`src/rtl/change_dispenser.sv`:
```
// Vending change dispenser: accepts a settled credit, vends when the credit covers PRICE,
// then pays the remainder (or a full refund) greedily in 10c/5c coins through a hopper handshake.
module change_dispenser #(
  parameter int PRICE   = 6,
  parameter int TIMEOUT = 16
) (
  input  logic       clk,
  input  logic       start,
  input  logic       credit_valid,
  input  logic [3:0] credit,
  input  logic       hopper_ack,
  output logic       vend,
  output logic       coin10,
  output logic       coin5,
  output logic       refund,
  output logic       busy,
  output logic       done,
  output logic       jam,
  output logic [2:0] state_dbg
);

  typedef enum logic [2:0] {
    IDLE = 3'd0,
    VEND = 3'd1,
    PAY  = 3'd2,
    GAP  = 3'd3,
    DONE = 3'd4,
    JAM  = 3'd5
  } state_t;

  localparam logic [3:0] PRICE_U   = 4'(PRICE);
  localparam logic [7:0] TIMEOUT_U = 8'(TIMEOUT);

  state_t     state_q, state_d;
  logic [3:0] rem_q, rem_d;
  logic [7:0] wait_q, wait_d;
  logic [7:0] wait_inc;
  logic       refund_q, refund_d;
  logic       vend_q, vend_d;
  logic       coin10_q, coin10_d;
  logic       coin5_q, coin5_d;
  logic       busy_q, busy_d;
  logic       done_q, done_d;
  logic       jam_q, jam_d;

  assign wait_inc = wait_q + 8'd1;

  // Coin handshake: coin10/coin5 is a request held high for the whole PAY stay;
  // the coin counts as ejected on the rising edge where hopper_ack=1 is sampled in PAY.
  always_comb begin
    state_d  = state_q;
    rem_d    = rem_q;
    wait_d   = wait_q;
    refund_d = refund_q;
    case (state_q)
      IDLE: begin
        if (credit_valid) begin
          if (credit == 4'd0) begin
            state_d  = DONE;
            rem_d    = 4'd0;
            refund_d = 1'b0;
          end else if (credit >= PRICE_U) begin
            state_d  = VEND;
            rem_d    = credit - PRICE_U;
            refund_d = 1'b0;
          end else begin
            state_d  = PAY;
            rem_d    = credit;
            refund_d = 1'b1;
            wait_d   = 8'd0;
          end
        end
      end
      VEND: begin
        wait_d  = 8'd0;
        state_d = (rem_q != 4'd0) ? PAY : DONE;
      end
      PAY: begin
        if (hopper_ack) begin
          rem_d   = (rem_q >= 4'd2) ? rem_q - 4'd2 : rem_q - 4'd1;
          state_d = GAP;
        end else begin
          wait_d = wait_inc;
          if (wait_inc == TIMEOUT_U) state_d = JAM;
        end
      end
      GAP: begin
        wait_d  = 8'd0;
        state_d = (rem_q != 4'd0) ? PAY : DONE;
      end
      DONE: state_d = IDLE;
      JAM:  state_d = JAM;
      default: state_d = IDLE;
    endcase
    if (state_d == DONE) refund_d = 1'b0;

    // Outputs are decoded from the next state so they are registered with it.
    vend_d   = (state_d == VEND);
    coin10_d = (state_d == PAY) && (rem_d >= 4'd2);
    coin5_d  = (state_d == PAY) && (rem_d == 4'd1);
    busy_d   = (state_d == VEND) || (state_d == PAY) || (state_d == GAP) || (state_d == JAM);
    done_d   = (state_d == DONE);
    jam_d    = (state_d == JAM);
  end

  always_ff @(posedge clk) begin
    if (start) begin
      state_q  <= IDLE;
      rem_q    <= 4'd0;
      wait_q   <= 8'd0;
      refund_q <= 1'b0;
      vend_q   <= 1'b0;
      coin10_q <= 1'b0;
      coin5_q  <= 1'b0;
      busy_q   <= 1'b0;
      done_q   <= 1'b0;
      jam_q    <= 1'b0;
    end else begin
      state_q  <= state_d;
      rem_q    <= rem_d;
      wait_q   <= wait_d;
      refund_q <= refund_d;
      vend_q   <= vend_d;
      coin10_q <= coin10_d;
      coin5_q  <= coin5_d;
      busy_q   <= busy_d;
      done_q   <= done_d;
      jam_q    <= jam_d;
    end
  end

  assign vend      = vend_q;
  assign coin10    = coin10_q;
  assign coin5     = coin5_q;
  assign refund    = refund_q;
  assign busy      = busy_q;
  assign done      = done_q;
  assign jam       = jam_q;
  assign state_dbg = state_q;

endmodule

```
`config.mk`:
```
export PLATFORM = asap7
export DESIGN_NAME = change_dispenser
export DESIGN_NICKNAME = d
export VERILOG_FILES = /design/src/rtl/change_dispenser.sv
export SDC_FILE = /design/constraint.sdc
export NUM_CORES = 1
export LEC_CHECK = 0
export ABC_AREA = 1
export BUFFER_PORTS_ARGS = -buffer_cell BUFx4_ASAP7_75t_R
export CAP_MARGIN = 20
export CORE_MARGIN = 2
export CORE_UTILIZATION = 60
export CORNER = TC
export DETAILED_ROUTE_END_ITERATION = 16
export GPL_ROUTABILITY_DRIVEN = 0
export PLACE_DENSITY = 0.82
export SYNTH_ARGS = -nofsm -noshare
export SYNTH_HDL_FRONTEND = slang
export SYNTH_SLANG_ARGS = --single-unit
```
`constraint.sdc`:
```
# times in ps, capacitances in fF
create_clock -name clk -period 746 [get_ports clk]
set_input_delay 0 -clock clk [delete_from_list [all_inputs] [get_ports clk]]
set_output_delay 0 -clock clk [all_outputs]
set_load 2 [all_outputs]
```
-- Word level (Yosys, flattened, before mapping)
Cells that the tools add are included.
- register bits: 22
- input bits: 8
- output and inout bits: 10
- word-level logic and storage cells: 65
- $add $sub $neg: 4
- magnitude comparators: 3
- equality and inequality tests: 15
- mux-type cells: 20
- reduce and logical (&&, ||, !) cells: 13
- operator list (cell ; number):
    $mux W8 ; 4
    $pmux W8 S3 ; 1
    $mux W4 ; 5
    $mux W3 ; 5
    $eq A3 B2 Y1 const B ; 4
    $pmux W3 S4 ; 1
    $eq A3 B3 Y1 const B ; 3
    $add A8 B1 Y8 const B ; 1
    $eq A8 B5 Y1 const B ; 1
    $ge A4 B2 Y1 const B ; 2
    $ne A2 B2 Y1 const B ; 4
    $pmux W4 S2 ; 1
    $eq A3 B1 Y1 const B ; 2
    $reduce_and A5 Y1 ; 1
    $eq A4 B1 Y1 const B ; 1
    $ge A4 B3 Y1 const B ; 1
    $logic_not A4 Y1 ; 1
    $reduce_bool A4 Y1 ; 1
    $reduce_or A2 Y1 ; 2
    $sub A4 B1 Y4 const B ; 1
    $sub A4 B2 Y4 const B ; 1
    $sub A4 B3 Y4 const B ; 1
    $logic_not A3 Y1 ; 1
    $logic_or A1 B1 Y1 ; 3
    5 further kinds ; 7

-- Logic depth before layout (Yosys ltp)
Gate-level depths: netlist of the first run.
- word-level depth: 9
- mapped depth: 10
- gate-level depth less buffers: 9

-- Worst setup path before layout of the first run
OpenSTA, ideal clock, no wires.
- path type: register to register
- from: register state_q[1] (netlist: state_dbg[1])
- to: register coin10_q (netlist: coin10)
- setup time: 20.2 ps
- arrival time: 248.6 ps
- data required time: 725.8 ps
- path slack: 477.2 ps
- cell stages (with the launch flop): 9
- path buffers: 0
- period minus slack after synthesis: 268.8 ps
- cell sequence: DFFHQNx1 > INVx3 > NAND3x1 > OR2x2 > NAND2x1 > NAND2x1 > NOR2x1 > AND2x2 > NOR2x2
- longest elaborated chain between the ends: 5
- elaborated cells between the ends (all ways): 14
- those cells by class: order compare (1); eq/ne (5); mux (5); reduce/logical (3)
- ends and longest elaborated chain (what ; line ; source):
    start: declaration ; 34 ; state_t state_q, state_d;
    start signal: assignment ; 119 ; state_q <= state_d;
    branches (longest 4 deep; another with $ge A4 B2 Y1) ; - ;
    $logic_and A1 B1 Y1 * ; 99 ; coin10_d = (state_d == PAY) && (rem_d >= 4'd2);
    end signal: assignment ; 124 ; coin10_q <= coin10_d;
    end: declaration ; 40 ; logic coin10_q, coin10_d;
Every way passes the cells marked *.
A chain may end at the register's enable or synchronous reset.

-- Worst setup path in the final report of the first run
- from: register state_q[2] (netlist: state_dbg[2])
- to: register wait_q[1]
- longest elaborated chain between the ends: 4
- elaborated cells between the ends (all ways): 12
- those cells by class: eq/ne (7); mux (1); reduce/logical (4)
- ends and longest elaborated chain (what ; line ; source):
    $eq A3 B2 Y1 / $eq A3 B1 Y1 (equally long branches) ; 55 ; case (state_q)
    $reduce_or A2 Y1 (no source line) ; - ;
    $reduce_bool A3 Y1 (no source line) ; - ;
    $reduce_and A5 Y1 (no source line) ; - ;
    end signal: assignment ; 121 ; wait_q <= wait_d;
    end: declaration ; 36 ; logic [7:0] wait_q, wait_d;
Parallel ways exist; a longest one is shown, timed or not.

==> impl_metrics.json, run 1 <==
{
  "power_density_nw_per_um2": 4200,
  "route.antenna.remaining_nets": 0,
  "nNetsFinal": 219,
  "cts_buffers": 3,
  "die_area_um2": 104,
  "synth_area_per_cell_um2": 0.120,
  "num_vias": 1472,
  "slew_headroom_pct": 72.4,
  "syn_area_um2": 23.0,
  "first_pass_iters": 2,
  "hold_viol": 0,
  "skew_ps": 4.58,
  "wl_per_cell_um": 1.47,
  "grt_max_degree": 12,
  "cts_hold_buf": 3,
  "multiInputGateArea_um2": 14.0,
  "coreArea_um2": 36.2,
  "netlist_instances": 192,
  "overflow": 0,
  "cts.repair.resized": 0,
  "hold_class": "in -> reg",
  "slew_viol_final": 0,
  "path_clk_slew_ps": 37,
  "die_w_um": 10.2,
  "clockBufferDepth": 2,
  "wl_m4_um": 28,
  "path_class": "reg -> reg",
  "io_pins": 18,
  "grt_pass1_vias": 1432,
  "reg2reg_slack_ps": 454,
  "synth_most_common_cell": "INVx1",
  "r2r_end": "wait_q[1]$_SDFFE_PP0P_",
  "yosys_warnings": 1,
  "worst_setup_path_start_kind": "flop",
  "insertion_delay_ps": 49,
  "path_max_fanout": 8,
  "yosys.area.top_type_share_pct": 27.9,
  "yosysTopAreaCell": "DFFHQNx1",
  "wirelength_um": 371,
  "hold_path_depth": 4,
  "cp_data_arrival_time_ps": 325,
  "initial_core_util_pct": 63.5,
  "whs_endpoint": "vend$_SDFF_PP0_",
  "fmaxAchievable_ghz": 3.43,
  "fp.dieH_um": 10.2,
  "drt-m2-wl_um": 148,
  "num_antenna_cells": 0,
  "drv_cap": 0,
  "finalCriticalPeriod_ps": 292,
  "finalSetupViolCount": 0,
  "drt_iter0_markers": 11,
  "cts-htree-levels": 1,
  "n_fill_cell": 190,
  "worst_pin_slew_ps": 88.4,
  "area_growth_pct": 12.4,
  "timing.rr.start": "state_dbg[2]$_SDFF_PP0_",
  "m3_length_um": 179,
  "worstPathRequired_ps": 780,
  "synth_common_cells": "INVx1, DFFHQNx1, NOR2x1",
  "ys.flop_type": "DFFHQNx1",
  "cts_sinks": 22,
  "route.detailed.drc": 0,
  "drive_gt1_share_pct": 31.6,
  "synth_nets": 200,
  "grt_pass1_wl_um": 629,
  "numPortBuffers": 17,
  "viasPerCell": 5.82,
  "postCtsSetupRepairBufs": 0,
  "setup_tns_ps": 0,
  "ys_seq_area_share_pct": 27.9,
  "cts_root_buffer": "BUFx2",
  "period_share_pct": 39.1,
  "hold_slack_ps": 6.62,
  "ff2ff_path_depth": 7,
  "status": "completed",
  "tritoncts": "done",
  "fp-row-count": 22,
  "hold_start": "credit[3]",
  "p_leak_nw": 22.4,
  "end_kind": "flop",
  "ys_async_sr_fraction_pct": 0,
  "ir_drop_mv": 1.26,
  "ys_ff_latch": 22,
  "synth.area.top_cells": "DFFHQNx1, AOI21x1, OAI21x1",
  "groute.usage.overall_pct": 4.72,
  "register_area_um2": 6.42,
  "synth_cell_types": 30,
  "rsz0062_at_grt": "no",
  "dp_hpwl_um": 309
}
how the worst max path moves through the flow:
stage	depth (start not counted)	to	start
2_1_floorplan	8	coin10$_SDFF_PP0_	state_dbg[1]$_SDFF_PP0_
5_1_grt	7	wait_q[1]$_SDFFE_PP0P_	state_dbg[2]$_SDFF_PP0_
3_3_place_gp	9	coin5$_SDFF_PP0_	state_dbg[2]$_SDFF_PP0_
4_1_cts	9	coin5$_SDFF_PP0_	state_dbg[2]$_SDFF_PP0_
6_report	7	wait_q[1]$_SDFFE_PP0P_	state_dbg[2]$_SDFF_PP0_
3_5_place_dp	9	coin5$_SDFF_PP0_	state_dbg[2]$_SDFF_PP0_
kinds of logic after synthesis:
logic type | after synthesis | share of synthesized area, %
AND/OR/NAND/NOR | 77 | 36.8
buffers and inverters | 45 | 11.1
AO/OA/AOI/OAI | 44 | 21.5
flip-flops | 22 | 27.9
XOR/XNOR | 4 | 2.79
flip-flops by register name, indices dropped and copies added (netlist names):
signal,count
rem_q,4
busy,1
refund,1
done,1
state_dbg,3
coin10,1
jam,1
wait_q,8
vend,1
coin5,1
cell usage in the layout, fill, tap and decap left out, drive strengths merged:
cell | Yosys | layout
NAND2 | 17 | 17
INV | 39 | 39
AOI22 | 2 | 2
AND3 | 6 | 6
XNOR2 | 1 | 1
XOR2 | 3 | 3
AO21 | 7 | 7
DFFHQN | 22 | 22
OR3 | 5 | 5
OAI21 | 14 | 14
AOI21 | 17 | 17
NOR3 | 7 | 7
NOR2 | 25 | 25
OR2 | 2 | 2
AND2 | 11 | 11
OA21 | 4 | 4
NAND3 | 4 | 4
BUF | 6 | 23
critical path: stages (launching register included):
cell and delay, ps:
DFFHQNx1 87, NAND2x2 43, NOR3x2 33, INVx1 25, NAND2x2 26, NOR2x1 31, NAND2x1 15, AOI21x1 13
metal layers:
layer  part of all wire [%]  track usage, %  vias to the layer above
M3                       48            9.62                       67
M7                        0               0                        -
M1                        -               -                      631
M4                      7.5            1.32                       13
M2                       40            10.1                      761
M6                        0               0                        0
M5                      4.3            1.81                        0
cell type report:
cell class	count	share of cell area, %
multi-input combinational	125	54.3
clock buffer	3	0.846
timing repair buffer	20	7.55
tap	44	4.96
inverter	39	7.55
sequential	22	24.8
per-stage QoR:
step           power [mW]  cell area (um2)  worst slack, ps  cells  utilization [%]
2_1_floorplan      0.0893             23.0              477    192                -
3_3_place_gp       0.0952             25.4              462    247             70.2
3_5_place_dp       0.0957             25.4              459    247             70.2
4_1_cts             0.109             25.9              456    253             71.4
5_1_grt             0.112             25.9              443    253             71.4
6_report            0.109             25.9              454    253             71.4
where the power goes:
group / internal, mW / leakage (nW) / switching (mW)
combinational: 0.0185 / 17.3 / 0.0311
sequential: 0.0402 / 4.87 / 0.00425
clock: 0.00422 / 0.205 / 0.0102
No activity file was read; power rests on OpenSTA's default activity.
==> run 2: changes to the inputs <==
- ABC_AREA: 1 -> 0
- CORE_UTILIZATION: 60 -> 52
- PLACE_DENSITY: 0.82 -> 0.77
- clock period: 746 -> 250 ps (I/O delays scaled with it)
==> run 2 against run 1 <==
Compared with the run above:
- the run now ends with negative setup slack unresolved
- synthesized cell count is 14% lower
- sequential cell count stayed put
- design area is 0.45% higher
- non-clock buffer count is 40 higher
- area after synthesis is 15% lower
- clock skew is 0.052 ps higher
- setup slack worse by 470 ps
- clock power grew to 3.0 times the previous value
- combinational power is 150% higher
- sequential share of layout area is 0.11 points lower
- critical path depth stayed put
- power grew to 2.6 times the previous value
- largest cell class unchanged
==> impl_metrics.json, run 2 <==
{
  "final_core_util_pct": 72.3,
  "synth_most_common_cell": "INVx1",
  "hold_start": "credit[1]",
  "wl_per_cell_um": 1.65,
  "ys_ff_latch": 22,
  "period_share_pct": 106,
  "violations": "negative setup slack",
  "place_ws_ps": -15.2,
  "end_kind": "flop",
  "area_growth_pct": 33.1,
  "switching_share_pct": 33.2,
  "netlist_instances": 165,
  "slew_headroom_pct": 77.3,
  "design_area_um2": 26.0,
  "power_density_nw_per_um2": 11000,
  "path_clk_slew_ps": 38,
  "p_total_uw": 285,
  "largest_register_ffs": 8,
  "setup_tns_ps": -58.8,
  "ys_seq_area_share_pct": 32.9,
  "coreArea_um2": 35.9,
  "path_max_fanout": 8,
  "route.detailed.drc": 0,
  "worst_setup_path_start_kind": "flop",
  "ir_drop_mv": 3.21,
  "p_comb_share_pct": 43.0,
  "dp_hpwl_um": 330,
  "drt_iter0_markers": 32,
  "die_w_um": 10.1,
  "cp_data_arrival_time_ps": 302,
  "worst_pin_slew_ps": 72.7,
  "fp.dieH_um": 10.1,
  "cts-htree-levels": 1,
  "drive_gt1_share_pct": 44.5,
  "intPower_uw": 191,
  "reg2reg_slack_ps": -15,
  "ys_async_sr_fraction_pct": 0,
  "wirelength_um": 436,
  "rsz0062_at_grt": "yes",
  "worstPathRequired_ps": 288,
  "ys.flop_type": "DFFHQNx1",
  "first_pass_iters": 4,
  "tritoncts": "done",
  "yosys_warnings": 1,
  "cts_root_buffer": "BUFx2",
  "synth.area.top_cells": "DFFHQNx1, NAND2x1, OR3x1",
  "drv_cap": 0,
  "grt_pass1_vias": 1595,
  "power_switching_uw": 94.7,
  "groute.usage.overall_pct": 5.36,
  "viasPerCell": 6.19,
  "grt_max_degree": 12,
  "finalCriticalPeriod_ps": 265,
  "setup_ws_ps": -15.0,
  "fmaxAchievable_ghz": 3.77,
  "whs_endpoint": "vend$_SDFF_PP0_",
  "r2r_end": "wait_q[2]$_SDFFE_PP0P_",
  "route.antenna.remaining_nets": 0,
  "status": "finished, violations left",
  "yosysTopAreaCell": "DFFHQNx1",
  "synth_common_cells": "INVx1, DFFHQNx1, NAND2x1",
  "path_class": "reg -> reg",
  "io_pins": 18,
  "timing.rr.start": "state_dbg[0]$_SDFF_PP0_",
  "placed_cell_area_um2": 24.4,
  "cts_sinks": 22,
  "pwr-share-clk_pct": 15.4,
  "fp-row-count": 22,
  "finalSetupViolCount": 11,
  "num_vias": 1635,
  "p_leak_nw": 27.2,
  "synth_cell_types": 31,
  "hold_class": "in -> reg",
  "slew_viol_final": 0,
  "nNetsFinal": 230,
  "overflow": 0,
  "skew_ps": 4.63,
  "syn_area_um2": 19.5,
  "die_area_um2": 103,
  "yosys.area.top_type_share_pct": 32.9,
  "hold_path_depth": 4,
  "ff2ff_path_depth": 7,
  "insertion_delay_ps": 49,
  "synth_area_per_cell_um2": 0.118,
  "regMostFlops": "wait_q",
  "initial_core_util_pct": 54.3,
  "cts_buffers": 3,
  "numPortBuffers": 17,
  "final_cell_mix": "BUFx3, INVx1, DFFHQNx1",
  "grt_pass1_wl_um": 725,
  "seq_power_share_pct": 41.6,
  "final_common_cell": "BUFx3",
  "hold_viol": 0,
  "synth_nets": 173,
  "num_antenna_cells": 0,
  "clockBufferDepth": 2
}
[run 2: cell types whose count changed in the layout (fill, tap and decap cells not counted), moves of 5 or more]
cell | previous run | this run
AND4x1 | 0 | 5
BUFx3 | 0 | 36
AOI21x1 | 17 | 8
INVx1 | 32 | 23
NOR2x1 | 18 | 8
OAI21x1 | 14 | 4
OR3x1 | 4 | 13
AND2x2 | 11 | 6
NOR2x2 | 7 | 1
[run 2: layout make-up]
cell class              instances  area (um2)
multi-input cells             109        11.3
inverters                      26        1.22
repair buffers                 60        5.54
fillers                       182        9.94
clock buffers                   3       0.219
flip-flops and latches         22        6.42
well taps                      44        1.28
[run 2: per-layer routing]
| metal | GRT usage [%] | part of all wire (%) | up-vias | wire length, um |
|---|---|---|---|---|
| M4 | 1.53 | 11 | 13 | 49 |
| M7 | 0 | 0 | - | 0 |
| M5 | 1.41 | 2.8 | 0 | 12 |
| M3 | 10.9 | 49 | 116 | 215 |
| M2 | 12.0 | 36 | 837 | 159 |
| M1 | - | - | 669 | - |
| M6 | 0 | 0 | 0 | 0 |
[run 2: critical path, cell delays in order (launching register included)]
cell	delay, ps
DFFHQNx1	74
BUFx3	31
BUFx3	22
NAND2x1	12
OA211x2	41
AND3x1	30
OA21x2	21
OA21x2	20
[run 2: power by group through the flow]
stage | combinational, mW | clock, mW | sequential, mW
4_1_cts | 0.118 | 0.0434 | 0.119
2_1_floorplan | 0.0774 | 0 | 0.123
3_5_place_dp | 0.114 | 0 | 0.124
5_1_grt | 0.127 | 0.0469 | 0.119
6_report | 0.123 | 0.0439 | 0.119
3_3_place_gp | 0.113 | 0 | 0.123
[run 2: how the worst max path moves through the flow]
stage / cells past startpoint / to / start / slack, ps
floorplan: 7 / coin5$_SDFF_PP0_ / state_dbg[0]$_SDFF_PP0_ / -15
global placement: 7 / coin10$_SDFF_PP0_ / state_dbg[1]$_SDFF_PP0_ / -8
detailed placement: 7 / coin10$_SDFF_PP0_ / state_dbg[1]$_SDFF_PP0_ / -15
CTS: 6 / coin5$_SDFF_PP0_ / state_dbg[2]$_SDFF_PP0_ / -11
global route: 6 / coin5$_SDFF_PP0_ / state_dbg[2]$_SDFF_PP0_ / -19
finish: 7 / wait_q[2]$_SDFFE_PP0P_ / state_dbg[0]$_SDFF_PP0_ / -15
[run 2: repair_timing]
item                       4_1_cts  5_1_grt
pin swaps                       12       17
hold endpoints to repair        12        0
setup buffers                    5        4
setup endpoints to repair       13       15
resized for setup                3        6
hold buffers                     5        0
[run 2: cells by family (layout without fill, tap and decap cells)]
group / Yosys count / after routing / share of synthesized area [%]
AOI/OAI and AO/OA: 36 / 36 / 20.7
xor gates and xnor gates: 1 / 1 / 0.822
buffers and inverters: 34 / 89 / 10.5
DFF: 22 / 22 / 32.9
and+or+nand+nor: 72 / 72 / 35.1
[run 2: per-stage QoR]
| step | hold WS (ps) | std cells |
|---|---|---|
| global route | 4.31 | 264 |
| CTS | 3.00 | 261 |
| global placement | 36.1 | 248 |
| detailed placement | 37.0 | 248 |
| finish | 3.98 | 264 |
| floorplan | 13.4 | 165 |
==> run 3: changes to the inputs <==
- ABC_AREA: 0 -> 1
- CORE_MARGIN: 2 -> 1
- CORE_UTILIZATION: 52 -> 60
- PLACE_DENSITY: 0.77 -> 0.82
- clock period: 250 -> 340 ps (I/O delays scaled with it)
==> run 3 against run 2 <==
Compared with the run above:
- the run now ends clean
- power down 14%
- clock-buffer cell count increased by 1
- clock power fell by 13%
- sequential power down 18%
- wire length shrank 17%
- clock skew is 0.62 ps lower
- worst hold slack gained 0.41 ps
- setup slack improved by 64 ps
- critical endpoint unchanged
- highest routed layer unchanged
==> impl_metrics.json, run 3 (synthesized netlist as in run 1, its figures left out) <==
{
  "status": "completed",
  "worst_pin_slew_ps": 87.6,
  "hold_class": "in -> reg",
  "cpLargestDelayFamily": "simple AND/OR/NAND/NOR gates",
  "wl_per_cell_um": 1.42,
  "insertion_delay_ps": 49,
  "setup_tns_ps": 0,
  "coreArea_um2": 36.6,
  "first_pass_iters": 2,
  "num_vias": 1473,
  "p_leak_nw": 22.5,
  "drt_iter0_markers": 8,
  "p_comb_share_pct": 44.4,
  "rsz0062_at_grt": "no",
  "worst_setup_path_start_kind": "flop",
  "fp.dieH_um": 8.19,
  "largest_register_ffs": 8,
  "skew_ps": 4.02,
  "route.detailed.drc": 0,
  "area_growth_pct": 12.9,
  "io_pins": 18,
  "route.antenna.remaining_nets": 0,
  "critPathMostFrequentCell": "NAND2x2",
  "slowest_delay_ps": 86,
  "power_density_nw_per_um2": 9400,
  "path_max_fanout": 8,
  "slew_viol_final": 0,
  "die_area_um2": 67.1,
  "dp_hpwl_um": 295,
  "groute.usage.overall_pct": 7.26,
  "switching_share_pct": 41.4,
  "hold_slack_ps": 4.39,
  "period_share_pct": 85.5,
  "cp_data_arrival_time_ps": 325,
  "path_cells": "NAND2x2, NOR3x2, INVx1, NAND2x2, NOR2x1, NAND2x1, AOI21x1",
  "cts_buffers": 3,
  "num_antenna_cells": 0,
  "slew_headroom_pct": 72.6,
  "initial_core_util_pct": 62.9,
  "worstPathRequired_ps": 374,
  "path_class": "reg -> reg",
  "cts-htree-levels": 1,
  "tritoncts": "done",
  "overflow": 0,
  "clockBufferDepth": 2,
  "grt_max_degree": 13,
  "viasPerCell": 5.80,
  "die_w_um": 8.19,
  "finalSetupViolCount": 0,
  "fp-row-count": 22,
  "cts_sinks": 22,
  "final_common_cell": "INVx1",
  "regMostFlops": "wait_q",
  "drive_gt1_share_pct": 31.9,
  "fmaxAchievable_ghz": 3.44,
  "ir_drop_mv": 2.88,
  "hold_viol": 0,
  "pwr-share-clk_pct": 15.7,
  "seq_power_share_pct": 39.9,
  "grt_pass1_wl_um": 632,
  "grt_pass1_vias": 1480,
  "end_kind": "flop",
  "n_fill_cell": 205,
  "finalCriticalPeriod_ps": 291,
  "intPower_uw": 143,
  "nNetsFinal": 219,
  "drv_cap": 0,
  "wirelength_um": 360,
  "numPortBuffers": 17,
  "power_switching_uw": 101,
  "cts_root_buffer": "BUFx2",
  "path_clk_slew_ps": 38,
  "crit_slowest_cell": "DFFHQNx1",
  "critPathBufInv": 1,
  "final_cell_mix": "INVx1, DFFHQNx1, NOR2x1"
}
==> run 3: routing by layer <==
metal,vias up,wire (um),global-route usage (%)
M2,787,136,15.5
M7,-,0,0
M6,0,0,0
M4,12,16,1.17
M1,633,-,-
M3,41,196,15.9
M5,0,11,2.58
==> run 3: worst paths after layout <==
check / depth (start not counted) / from / end / slack (ps)
hold reg to reg: 3 / wait_q[3]$_SDFFE_PP0P_ / wait_q[3]$_SDFFE_PP0P_ / 72
setup / recovery: 7 / state_dbg[2]$_SDFF_PP0_ / wait_q[2]$_SDFFE_PP0P_ / 49
setup reg to reg: 7 / state_dbg[2]$_SDFF_PP0_ / wait_q[2]$_SDFFE_PP0P_ / 49
hold / removal: 4 / credit[3] / vend$_SDFF_PP0_ / 4
==> run 3: power by group through the flow <==
| stage | logic [mW] | registers [mW] | clock network (mW) |
|---|---|---|---|
| finish | 0.108 | 0.0975 | 0.0384 |
| floorplan | 0.0990 | 0.0969 | 0 |
| CTS | 0.109 | 0.0976 | 0.0388 |
| global placement | 0.107 | 0.101 | 0 |
| global route | 0.114 | 0.0981 | 0.0405 |
| detailed placement | 0.108 | 0.101 | 0 |
==> run 3: stage by stage <==
stage                     utilization, %  worst slack, ps  area, um2  total power, mW  std cells
after floorplan                        -             71.2       23.0            0.196        192
after global placement              69.5             55.1       25.4            0.208        247
after detailed placement            69.5             51.7       25.4            0.209        247
after CTS                           71.1             51.4       26.0            0.245        254
after global routing                71.1             40.4       26.0            0.252        254
final                               71.1             49.4       26.0            0.244        254
==> run 3: tightest hold or removal path, cell delays in order <==
cell,delay [ps]
BUFx4,24
AOI21x1,16
NOR2x2,14
AND2x2,19
==> run 3: cell type report <==
cell class | instances | area [um2] | share of cell area, %
Multi-Input combinational cell | 125 | 14.0 | 54.0
Sequential cell | 22 | 6.42 | 24.7
Timing Repair Buffer | 20 | 1.95 | 7.52
Inverter | 39 | 1.95 | 7.52
Tap cell | 44 | 1.28 | 4.94
Clock buffer | 4 | 0.335 | 1.29
==> run 3: what timing repair did <==
item                      in CTS  in global routing
hold buffers                   3                  0
resized for setup              0                  0
setup buffers                  0                  0
hold endpoints to repair      11                  0
